$ cat src/rtl/bin2bcd_if.sv
// Operand/result handshake bundle for the sequential binary-to-BCD converter.
// The converter sits on the slave side; the producer/consumer drives the master side.
interface bin2bcd_if #(
  parameter int N = 8,
  parameter int D = 3
);
  logic [N-1:0]   din;
  logic           in_valid;
  logic           in_ready;
  logic [4*D-1:0] dout;
  logic           out_valid;
  logic           out_ready;
  logic           busy;

  modport master (
    output din, in_valid, out_ready,
    input  in_ready, dout, out_valid, busy
  );

  modport slave (
    input  din, in_valid, out_ready,
    output in_ready, dout, out_valid, busy
  );
endinterface

$ cat src/rtl/bin2bcd_seq.sv
// Double-dabble converter: one operand at a time, N shift cycles per conversion,
// packed BCD result held until the consumer takes it.
module bin2bcd_seq #(
  parameter int N = 8,
  parameter int D = 3
) (
  input  logic        clk,
  input  logic        rst_n,
  bin2bcd_if.slave    bus,
  output logic [1:0]  dbg_state
);
  localparam int CW = $clog2(N + 1);

  // Handshake rule for both ports: a transfer happens on a rising clk edge
  // where valid and ready are both high; valid and data hold until then.
  typedef enum logic [1:0] {IDLE = 2'd0, SHIFT = 2'd1, DONE = 2'd2} state_e;

  state_e           state_q, state_d;
  logic [N-1:0]     bin_q, bin_d;
  logic [4*D-1:0]   bcd_q, bcd_d;
  logic [CW-1:0]    cnt_q, cnt_d;
  logic [4*D-1:0]   adj;
  logic [4*D+N-1:0] sh;

  always_ff @(posedge clk or negedge rst_n) begin
    if (!rst_n) begin
      state_q <= IDLE;
      bin_q   <= '0;
      bcd_q   <= '0;
      cnt_q   <= '0;
    end else begin
      state_q <= state_d;
      bin_q   <= bin_d;
      bcd_q   <= bcd_d;
      cnt_q   <= cnt_d;
    end
  end

  always_comb begin
    state_d = state_q;
    bin_d   = bin_q;
    bcd_d   = bcd_q;
    cnt_d   = cnt_q;
    adj     = '0;
    // Digits >= 5 would become >= 10 after doubling, so pre-correct them by 3.
    for (int k = 0; k < D; k++) begin
      adj[4*k +: 4] = (bcd_q[4*k +: 4] >= 4'd5) ? bcd_q[4*k +: 4] + 4'd3 : bcd_q[4*k +: 4];
    end
    sh = {adj, bin_q} << 1;
    case (state_q)
      IDLE: begin
        if (bus.in_valid) begin
          bin_d   = bus.din;
          bcd_d   = '0;
          cnt_d   = CW'(N);
          state_d = SHIFT;
        end
      end
      SHIFT: begin
        bcd_d = sh[N +: 4*D];
        bin_d = sh[N-1:0];
        cnt_d = cnt_q - CW'(1);
        if (cnt_q == CW'(1)) state_d = DONE;
      end
      DONE: begin
        if (bus.out_ready) state_d = IDLE;
      end
      default: state_d = IDLE;
    endcase
  end

  assign bus.in_ready  = (state_q == IDLE);
  assign bus.out_valid = (state_q == DONE);
  assign bus.busy      = (state_q != IDLE);
  assign bus.dout      = bcd_q;
  assign dbg_state     = state_q;
endmodule

$ cat src/flat_wrapper.sv
// flat-port wrapper written by rule: the top's interface ports become plain ports
module bin2bcd_seq_flat 
#(
  parameter int N = 8,
  parameter int D = 3
)
  (clk, rst_n, dbg_state, bus_din, bus_in_valid, bus_out_ready, bus_in_ready, bus_dout, bus_out_valid, bus_busy);
  bin2bcd_if #(.N(N), .D(D)) bus_i ();
  input  logic clk;
  input  logic rst_n;
  output logic [1:0] dbg_state;
  input wire logic [$bits(bus_i.din)-1:0] bus_din;
  input wire logic [$bits(bus_i.in_valid)-1:0] bus_in_valid;
  input wire logic [$bits(bus_i.out_ready)-1:0] bus_out_ready;
  output wire logic [$bits(bus_i.in_ready)-1:0] bus_in_ready;
  output wire logic [$bits(bus_i.dout)-1:0] bus_dout;
  output wire logic [$bits(bus_i.out_valid)-1:0] bus_out_valid;
  output wire logic [$bits(bus_i.busy)-1:0] bus_busy;
  assign bus_i.din = bus_din;
  assign bus_i.in_valid = bus_in_valid;
  assign bus_i.out_ready = bus_out_ready;
  assign bus_in_ready = bus_i.in_ready;
  assign bus_dout = bus_i.dout;
  assign bus_out_valid = bus_i.out_valid;
  assign bus_busy = bus_i.busy;
  bin2bcd_seq #(.N(N), .D(D)) u_core (.clk(clk), .rst_n(rst_n), .bus(bus_i), .dbg_state(dbg_state));
endmodule
$ cat config.mk
export PLATFORM = ihp-sg13g2
export DESIGN_NAME = bin2bcd_seq_flat
export DESIGN_NICKNAME = d
export VERILOG_FILES = /design/src/rtl/bin2bcd_if.sv /design/src/rtl/bin2bcd_seq.sv /design/src/flat_wrapper.sv
export SDC_FILE = /design/constraint.sdc
export NUM_CORES = 1
export LEC_CHECK = 0
export ABC_AREA = 1
export CAP_MARGIN = 40
export CELL_PAD_IN_SITES_DETAIL_PLACEMENT = 1
export CELL_PAD_IN_SITES_GLOBAL_PLACEMENT = 1
export CORE_MARGIN = 18
export CORE_UTILIZATION = 47
export DETAILED_ROUTE_END_ITERATION = 12
export DONT_BUFFER_PORTS = 1
export PLACE_DENSITY = 0.91
export REMOVE_ABC_BUFFERS = 1
export SYNTH_ARGS = -nofsm -noshare
export SYNTH_HDL_FRONTEND = slang
export SYNTH_SLANG_ARGS = --single-unit
$ cat constraint.sdc
create_clock -name clk -period 0.93 [get_ports clk]
set_input_delay 0 -clock clk [delete_from_list [all_inputs] [get_ports clk]]
set_output_delay 0 -clock clk [all_outputs]
set_load 0.05 [all_outputs]
==> metrics.csv, run 1 <==
metric,value,unit
status,finished with violations,
failing checks,hold timing,
Final Power,5.075,mW
Initial DRC Count,88,
crit start category,register,
Worst Setup SP,u_core.dbg_state[0],
Relative slew margins,89.54,%
period utilization,95.66,%
Synth Instances,159,
Final Max Tran Viols,0,
Ports,29,
placed inst area,2562,um^2
CTS buffer count,5,
vias per inst,5.911,
Die Ht,107.7,um
CTS Root Cell,buf_4,
DRC violations left,0,
Critical Path Fanout Max,7,
placed insts,180,
DR vias,1200,
Pleak,118.1,nW
Die X-Extent,107.7,um
final hold viol count,26,
synthesized area,2413,um^2
worst vdd ir,16540,uV
post-synthesis sequential area ratio,52.78,%
crit path DAT,950,ps
WHS,-101.0,ps
Pre-Repair DR Iteration Count,4,
FMAX,1124,MHz
Clock transition at path regs,50,ps
CTS tree,done,
post-layout util,60.10,%
max_cap viols,0,
worst slew pin tran,262.2,ps
Final Worst Setup Slack,40.34,ps
reg-to-reg startpoint,u_core.dbg_state[0],
pre-CTS setup slack,-30.00,ps
Overflow after GRT,0,
CTS max path bufs,2,
IO Port Bufs,0,
Die Footprint,11590,um^2
initial antenna violation count,0,
worst min path class,input port to asynchronous set/reset pin,
FP Rows,18,
Avg Inst Size Synth,15.18,um^2
Nets,215,
endpoints failing setup,0,
Total Routing Usage GR,6.623,%
share of layout cells above drive strength 1,13.79,%
Worst EP required,1000,ps
n_taps,0,
Routed Antenna Nets,0,
Cell variety after synth,21,
H-tree levels,2,
Yosys warnings,1,
vias in the first global route,1196,
# hold bufs at CTS,10,
final instance area,2905,um^2
Area Overhead vs Synth,20.38,%
largest net degree at the start of global routing,27,
first-pass GRT wire length,8.128,mm
Post-Route WL,5.258,mm
power per cell area,1747,nW/um^2
Post-Layout Cell Count,203,
fin crit period,889.7,ps
RSZ-0062 raised after global routing,true,
gp weighted congestion,0.4932,
Initial Util,49.92,%
Core Region,4834,um^2
routed len/inst,25.90,um
Antenna Cells,0,
pins over their fanout limit,0,
CTS sink cnt,26,
WS Path Type,register to register,
Worst-Skew Late Latency,200,ps
Crit. End Element,register,
Clock Skews,2.982,ps
flop and latch count out of synthesis,26,
dpl hpwl,3.681,mm
[cells in the final DEF (no fill, tap or decap), drive strengths merged]
cell type / n
nand2: 39
buf: 36
dfrbpq: 26
o21ai: 22
inv: 19
a21oi: 12
nor2: 12
dlygate4sd3: 10
nand3: 9
nand2b: 9
nand3b: 3
xnor2: 3
nor2b: 1
a21o: 1
and2: 1
[repair_timing]
| action | 4_1_cts | 5_1_grt |
|---|---|---|
| setup buffers | 0 | 6 |
| resized for setup | 3 | 11 |
| pin swaps | 0 | 2 |
| endpoints found under the hold margin | 36 | 26 |
| setup endpoints to repair | 4 | 23 |
[worst max-delay path, stage by stage, from the launching register on]
cell and delay (ps):
dfrbpq_2 220, inv_4 30, nor2_2 130, buf_8 120, buf_4 110, nand3_1 100
o21ai_1 50
[layout make-up]
| type | instances | area, um^2 |
|---|---|---|
| Fill cell | 322 | 1929 |
| Inverter | 17 | 101.6 |
| Timing Repair Buffer | 41 | 439.1 |
| Clock buffer | 5 | 72.58 |
| Sequential cell | 26 | 1277 |
| Clock inverter | 2 | 10.89 |
| Multi-Input combinational cell | 112 | 1003 |
[cell families after synthesis]
logic type      synth area share, %
compound gates                13.53
xor+xnor                      1.805
buf+inv                       6.692
flops                         52.78
simple gates                  25.19
[sequential cells by signal, summed over array words and instances, names as in the netlist]
name and cells:
u_core.bin_q 8, u_core.bus.dout 12, u_core.cnt_q 4, u_core.dbg_state 2
[per-stage QoR]
stage	TNS (ps)	hold WS, ps
floorplan	-4641	97.01
global placement	0	109.8
detailed placement	-30.00	109.4
CTS	0	-98.47
global route	-102.2	-111.1
finish	0	-101.0
[report_power, final]
group          switching (mW)  total, mW  internal, mW
Clock                   0.241      0.447         0.205
Combinational            1.47       2.25         0.772
Sequential              0.203       2.38          2.18
Total                    1.92       5.08          3.16
[routing by layer]
| metal | track usage, % | vias to the layer above | wire, um |
|---|---|---|---|
| Metal1 | - | 621 | - |
| Metal2 | 18.85 | 562 | 3186 |
| Metal3 | 8.885 | 17 | 1989 |
| Metal4 | 0 | 0 | 83 |
| Metal5 | 0 | - | 0 |
[Yosys cell counts (all sizes together)]
cell type  number  area (um^2)
a21o            1        12.70
a21oi          12        114.3
and2            1        9.072
buf             4        61.69
dfrbpq         26         1274
inv            17        99.79
nand2          39        286.7
nand2b          9        92.53
nand3           9        81.65
nand3b          3        38.10
nor2           12        90.72
nor2b           1        9.072
o21ai          22        199.6
xnor2           3        43.55
[path summary, 6_finish.rpt]
| check | to | slack, ps | cells past startpoint |
|---|---|---|---|
| worst min register to register | u_core.cnt_q[3] | 310 | 2 |
| max in group asynchronous | u_core.bus.dout[6] | 1000 | 0 |
| worst max register to register | u_core.bus.dout[4] | 40 | 6 |
| worst max-delay path | u_core.bus.dout[4] | 40 | 6 |
| min in group clk | u_core.dbg_state[1] | 70 | 4 |
| worst min-delay path | u_core.bin_q[6] | -100 | 0 |
(Power assumes the default switching activity.)
==> run 2: changes to the inputs <==
--- a/config.mk
+++ b/config.mk
@@ -13,7 +13,7 @@
 export CORE_UTILIZATION = 47
 export DETAILED_ROUTE_END_ITERATION = 12
 export DONT_BUFFER_PORTS = 1
-export PLACE_DENSITY = 0.91
+export PLACE_DENSITY_LB_ADDON = 0.1
 export REMOVE_ABC_BUFFERS = 1
 export SYNTH_ARGS = -nofsm -noshare
 export SYNTH_HDL_FRONTEND = slang
==> run 2 against run 1 <==
  * The flow still finishes with violations (hold timing)
  * Die area did not move
  * Global-route usage is 0.54 points lower
  * Sequential power about the same
  * Combinational power decreased by 11%
  * Flip-flop and latch count is the same
  * Utilization fell by 2.0 points
  * Clock power is 0.9% lower
  * Hold slack barely moved
  * Via count is 6.6% lower
==> metrics.csv, run 2 (synthesized netlist as in run 1, its figures left out) <==
metric,value,unit,change
CTS buffer count,5,,unchanged
CTS sink cnt,26,,unchanged
post-layout util,58.15,%,-2.0 points
RSZ-0062 raised after global routing,true,,
initial antenna violation count,0,,unchanged
crit path max-delay cell type,dfrbpq_2,,
period utilization,92.53,%,-3.1 points
Clock Skews,1.863,ps,-1.119 ps
power per cell area,1720,nW/um^2,-1.6%
Worst Path Buf+Inv,3,,unchanged
Die Ht,107.7,um,unchanged
Nets,208,,-3.3%
failing checks,hold timing,,
WS Path Type,register to register,,
Comb pwr share,41.5,%,-2.7 points
vias in the first global route,1218,,+1.8%
WHS,-100.8,ps,+0.1660 ps
routed len/inst,23.51,um,-9.3%
Initial DRC Count,32,,-64%
Clock Power Share,9.2,%,+0.4 points
Worst-Skew Late Latency,190,ps,about the same
CTS tree,done,,
n_taps,0,,unchanged
P_int,3.025,mW,-4.2%
Net Sw Frac,37.42,%,-0.37 points
crit-path cells,"inv_4, nor2_2, buf_2, nand2_2, nand2_1, inv_1, nor2_1, a21oi_1",,
pins over their fanout limit,0,,unchanged
Metal2 Wirelength,2.633,mm,-17%
Area Overhead vs Synth,16.47,%,
Overflow after GRT,0,,unchanged
fin crit period,860.5,ps,-29.11 ps
crit path DAT,940,ps,about the same
CP max stage delay,230,ps,about the same
H-tree levels,2,,unchanged
Pleak,119.3,nW,+1.0%
Core Region,4834,um^2,unchanged
Total Routing Usage GR,6.080,%,-0.54 points
DR vias,1121,,-6.6%
CTS max path bufs,2,,unchanged
Final Max Tran Viols,0,,unchanged
vias per inst,5.719,,-3.2%
Ports,29,,unchanged
Relative slew margins,89.02,%,-0.52 points
final hold viol count,26,,unchanged
Pre-Repair DR Iteration Count,4,,unchanged
worst slew pin tran,275.2,ps,+13.02 ps
gp weighted congestion,0.5126,,+3.9%
most frequent cells in the layout,"nand2_1 (34), dfrbpq_1 (23), o21ai_1 (22)",,
Seq pwr share,49.4,%,+2.4 points
CTS Root Cell,buf_4,,
share of layout cells above drive strength 1,12.76,%,-1.0 points
Die Footprint,11590,um^2,unchanged
first-pass GRT wire length,7.588,mm,-6.6%
Critical Path Fanout Max,6,,-1
crit start category,register,,
max_cap viols,0,,unchanged
dpl hpwl,3.458,mm,-6.1%
final instance area,2811,um^2,-3.2%
P_sw,1.809,mW,-5.7%
Post-Route WL,4.607,mm,-12%
cell family with most CP delay,simple AND/OR/NAND/NOR gates,,
Crit. End Element,register,,
endpoints failing setup,0,,unchanged
Routed Metal3 length,1.948,mm,-2.1%
DRC violations left,0,,unchanged
status,finished with violations,,
Worst EP required,1010,ps,about the same
IO Port Bufs,0,,unchanged
Die X-Extent,107.7,um,unchanged
Routed Antenna Nets,0,,unchanged
Metal4 WL,25,um,-70%
max reg flops,12,,unchanged
Clock transition at path regs,50,ps,about the same
"most common cell after layout, fill and taps aside",nand2_1,,
worst vdd ir,9114,uV,-45%
placed inst area,2537,um^2,-0.99%
worst min path class,input port to asynchronous set/reset pin,,
Antenna Cells,0,,unchanged
# hold bufs at CTS,10,,unchanged
largest net degree at the start of global routing,27,,unchanged
FP Rows,18,,unchanged
FMAX,1162,MHz,+3.4%
Initial Util,49.92,%,unchanged
run 2: cell count changes in the layout (fill, tap and decap cells not counted), moves of 2 or more:
| cell | delta |
|---|---|
| buf_8 | -2 |
| nand2_2 | -2 |
| buf_1 | -5 |
| nand2_1 | +2 |
run 2: per-layer routing:
metal	vias to the layer above	part of all wire (%)	GRT usage, %
Metal5	-	0	0
Metal4	0	0.54	0
Metal3	6	42	8.659
Metal2	507	57	16.65
Metal1	608	-	-
run 2: final timing paths:
| check | startpoint | to | slack [ps] | cells after the start |
|---|---|---|---|---|
| max | u_core.dbg_state[0] | u_core.cnt_q[2] | 70 | 8 |
| min | rst_n | u_core.bin_q[6] | -100 | 0 |
| max reg2reg | u_core.dbg_state[0] | u_core.cnt_q[2] | 70 | 8 |
| min reg2reg | u_core.cnt_q[3] | u_core.cnt_q[3] | 300 | 2 |
| max in group asynchronous | rst_n | u_core.bus.dout[7] | 1010 | 0 |
| min in group clk | bus_in_valid | u_core.dbg_state[1] | 50 | 4 |
run 2: layout make-up:
class	count	area, um^2
clock inverter	2	10.89
multi-input combinational	112	996.1
sequential	26	1279
timing repair buffer	34	350.2
clock buffer	5	72.58
inverter	17	101.6
fill	350	2023
run 2: timing repair:
action	CTS	global route
endpoints found under the hold margin	36	26
setup buffers	0	0
endpoints found under the setup margin	0	20
gates resized for setup	0	10
run 2: through the flow:
step / instances / total power [mW] / setup TNS, ps / setup slack, ps
2_1_floorplan: 155 / 3.855 / -4641 / -322.4
3_3_place_gp: 179 / 4.256 / 0 / 66.07
3_5_place_dp: 179 / 4.341 / 0 / 24.06
4_1_cts: 196 / 4.820 / 0 / 2.295
5_1_grt: 196 / 5.159 / -9.019 / -9.019
6_report: 196 / 4.834 / 0 / 69.45
run 2: power groups by stage:
| stage | clock network, mW | registers, mW | logic [mW] |
|---|---|---|---|
| final | 0.443 | 2.39 | 2.00 |
| after global routing | 0.501 | 2.43 | 2.23 |
| after CTS | 0.454 | 2.37 | 1.99 |
| after detailed placement | 0 | 2.39 | 1.95 |
| after global placement | 0 | 2.37 | 1.89 |
| after floorplan | 0 | 2.78 | 1.07 |
==> run 3: changes to the inputs <==
--- a/config.mk
+++ b/config.mk
@@ -13,7 +13,7 @@
 export CORE_UTILIZATION = 47
 export DETAILED_ROUTE_END_ITERATION = 12
 export DONT_BUFFER_PORTS = 1
-export PLACE_DENSITY_LB_ADDON = 0.1
+export PLACE_DENSITY = 0.75
 export REMOVE_ABC_BUFFERS = 1
 export SYNTH_ARGS = -nofsm -noshare
 export SYNTH_HDL_FRONTEND = slang
==> run 3 against run 2 <==
  * The run still ends with hold timing unresolved
  * Largest cell class unchanged
  * Via count rose by 0.80%
  * Die area did not move
  * First-iteration DRC count rose by 6.3%
  * Highest routed layer unchanged
==> metrics.csv, run 3 (synthesized netlist as in run 1, its figures left out) <==
metric,value,unit,change
status,finished with violations,,
failing checks,hold timing,,
Die Footprint,11590,um^2,unchanged
global routing Metal2 resource utilization,16.65,%,unchanged
Overflow after GRT,0,,unchanged
worst vdd ir,19040,uV,+110%
Core Region,4834,um^2,unchanged
placed inst area,2600,um^2,+2.5%
Crit. End Element,register,,
Total Routing Usage GR,6.015,%,-0.064 points
Metal2 Wirelength,2.927,mm,+11%
Ports,29,,unchanged
reg-to-reg startpoint,u_core.bus.dout[0],,
Routed Metal3 length,1.794,mm,-7.9%
H-tree levels,2,,unchanged
crit start category,register,,
CTS sink cnt,26,,unchanged
Routed Antenna Nets,0,,unchanged
area of the multi-input gates,992.5,um^2,-0.36%
Final Power,5.010,mW,+3.6%
Final Max Tran Viols,0,,unchanged
Post-Route WL,4.756,mm,+3.2%
most frequent cells in the layout,"nand2_1 (34), dfrbpq_1 (24), o21ai_1 (22)",,
FP Rows,18,,unchanged
DRC violations left,0,,unchanged
Die Ht,107.7,um,unchanged
CTS Root Cell,buf_4,,
Die X-Extent,107.7,um,unchanged
pins over their fanout limit,0,,unchanged
Relative slew margins,89.39,%,+0.36 points
crit path DAT,920,ps,-20 ps
# hold bufs at CTS,10,,unchanged
initial antenna violation count,0,,unchanged
Clock transition at path regs,50,ps,about the same
IO Port Bufs,0,,unchanged
share of layout cells above drive strength 1,12.56,%,-0.19 points
Worst-Skew Late Latency,200,ps,about the same
largest net degree at the start of global routing,27,,unchanged
fin crit period,856.2,ps,-4.357 ps
power per cell area,1737,nW/um^2,+0.98%
Initial Util,49.92,%,unchanged
post-route setup TNS,0,ps,unchanged
final instance area,2885,um^2,+2.6%
Antenna Cells,0,,unchanged
Critical Path Fanout Max,4,,-2
endpoints failing setup,0,,unchanged
vias in the first global route,1168,,-4.1%
"most common cell after layout, fill and taps aside",nand2_1,,
gr busiest metal,Metal2,,
FMAX,1168,MHz,+0.51%
FF+latch area,1277,um^2,-0.14%
R2R Path End,u_core.bus.dout[1],,
CTS max path bufs,2,,unchanged
worst reg2reg setup slack,70,ps,about the same
Worst EP required,990,ps,-20 ps
gp weighted congestion,0.4644,,-9.4%
worst slew pin tran,266.1,ps,-9.129 ps
Metal4 WL,34,um,+36%
final hold viol count,26,,unchanged
Pleak,116.8,nW,-2.1%
WS Path Type,register to register,,
vias per inst,5.678,,-0.72%
Initial DRC Count,34,,+6.3%
CTS tree,done,,
GR Util Metal4,0,%,unchanged
placed insts,182,,+1.7%
DR vias,1130,,+0.80%
period utilization,92.06,%,-0.47 points
Clock Skews,2.386,ps,+0.5235 ps
WHS,-102.8,ps,-1.926 ps
RSZ-0062 raised after global routing,false,,
Post-Layout Cell Count,199,,+1.5%
GR Metal3 Demand/Resource,8.433,%,-0.23 points
dpl hpwl,3.576,mm,+3.4%
R2R depth,6,,-2
n_taps,0,,unchanged
Area Overhead vs Synth,19.55,%,
Nets,211,,+1.4%
worst min path class,input port to asynchronous set/reset pin,,
CTS buffer count,5,,unchanged
max_cap viols,0,,unchanged
first-pass GRT wire length,7.495,mm,-1.2%
fillcell total,340,,-2.9%
routed len/inst,23.90,um,+1.7%
setup bufs post-CTS,0,,unchanged
max reg flops,12,,unchanged
Pre-Repair DR Iteration Count,4,,unchanged
run 3: worst max-delay path by stage:
stage	start	end	cells after the start
after global placement	u_core.dbg_state[0]	u_core.bus.dout[4]	6
final	u_core.bus.dout[0]	u_core.bus.dout[1]	6
after floorplan	u_core.dbg_state[1]	u_core.cnt_q[2]	6
after CTS	u_core.bus.dout[0]	u_core.bus.dout[2]	9
after global routing	u_core.dbg_state[0]	u_core.bin_q[5]	6
after detailed placement	u_core.bus.dout[0]	u_core.bus.dout[1]	6
run 3: power breakdown:
group | internal, mW | switching, mW | total (mW)
clock network | 0.206 | 0.248 | 0.453
logic | 0.782 | 1.39 | 2.17
registers | 2.18 | 0.204 | 2.38
total | 3.17 | 1.84 | 5.01
run 3: routing by layer:
layer	vias to the layer above	share of wire, %
Metal4	0	0.71
Metal5	-	0
Metal1	611	-
Metal2	509	62
Metal3	10	38
run 3: per-stage QoR:
step / setup slack [ps] / util [%] / hold slack (ps)
3_3_place_gp: 58.95 / 53.79 / 107.6
6_report: 73.81 / 59.68 / -102.8
3_5_place_dp: 18.37 / 53.79 / 106.9
2_1_floorplan: -322.4 / - / 97.01
5_1_grt: 1.435 / 59.68 / -116.6
4_1_cts: 12.99 / 58.93 / -102.8
run 3: repair_timing:
action | CTS | global route
pin swaps | 0 | 0
hold endpoints to repair | 36 | 26
gates resized for setup | 1 | 7
setup endpoints to repair | 1 | 9
run 3: cell type report:
type                       count  share of cell area [%]
clock buffer                   5                   2.516
inverter                      17                   3.459
clock inverter                 2                  0.3774
timing repair buffer          37                   14.97
sequential                    26                   44.28
multi-input combinational    112                   34.40
run 3: critical path, stage by stage (launching register included):
cell,delay (ps)
dfrbpq_1,180
inv_1,80
nand2_2,90
nand2_1,70
nand2_2,80
xnor2_1,110
o21ai_1,100
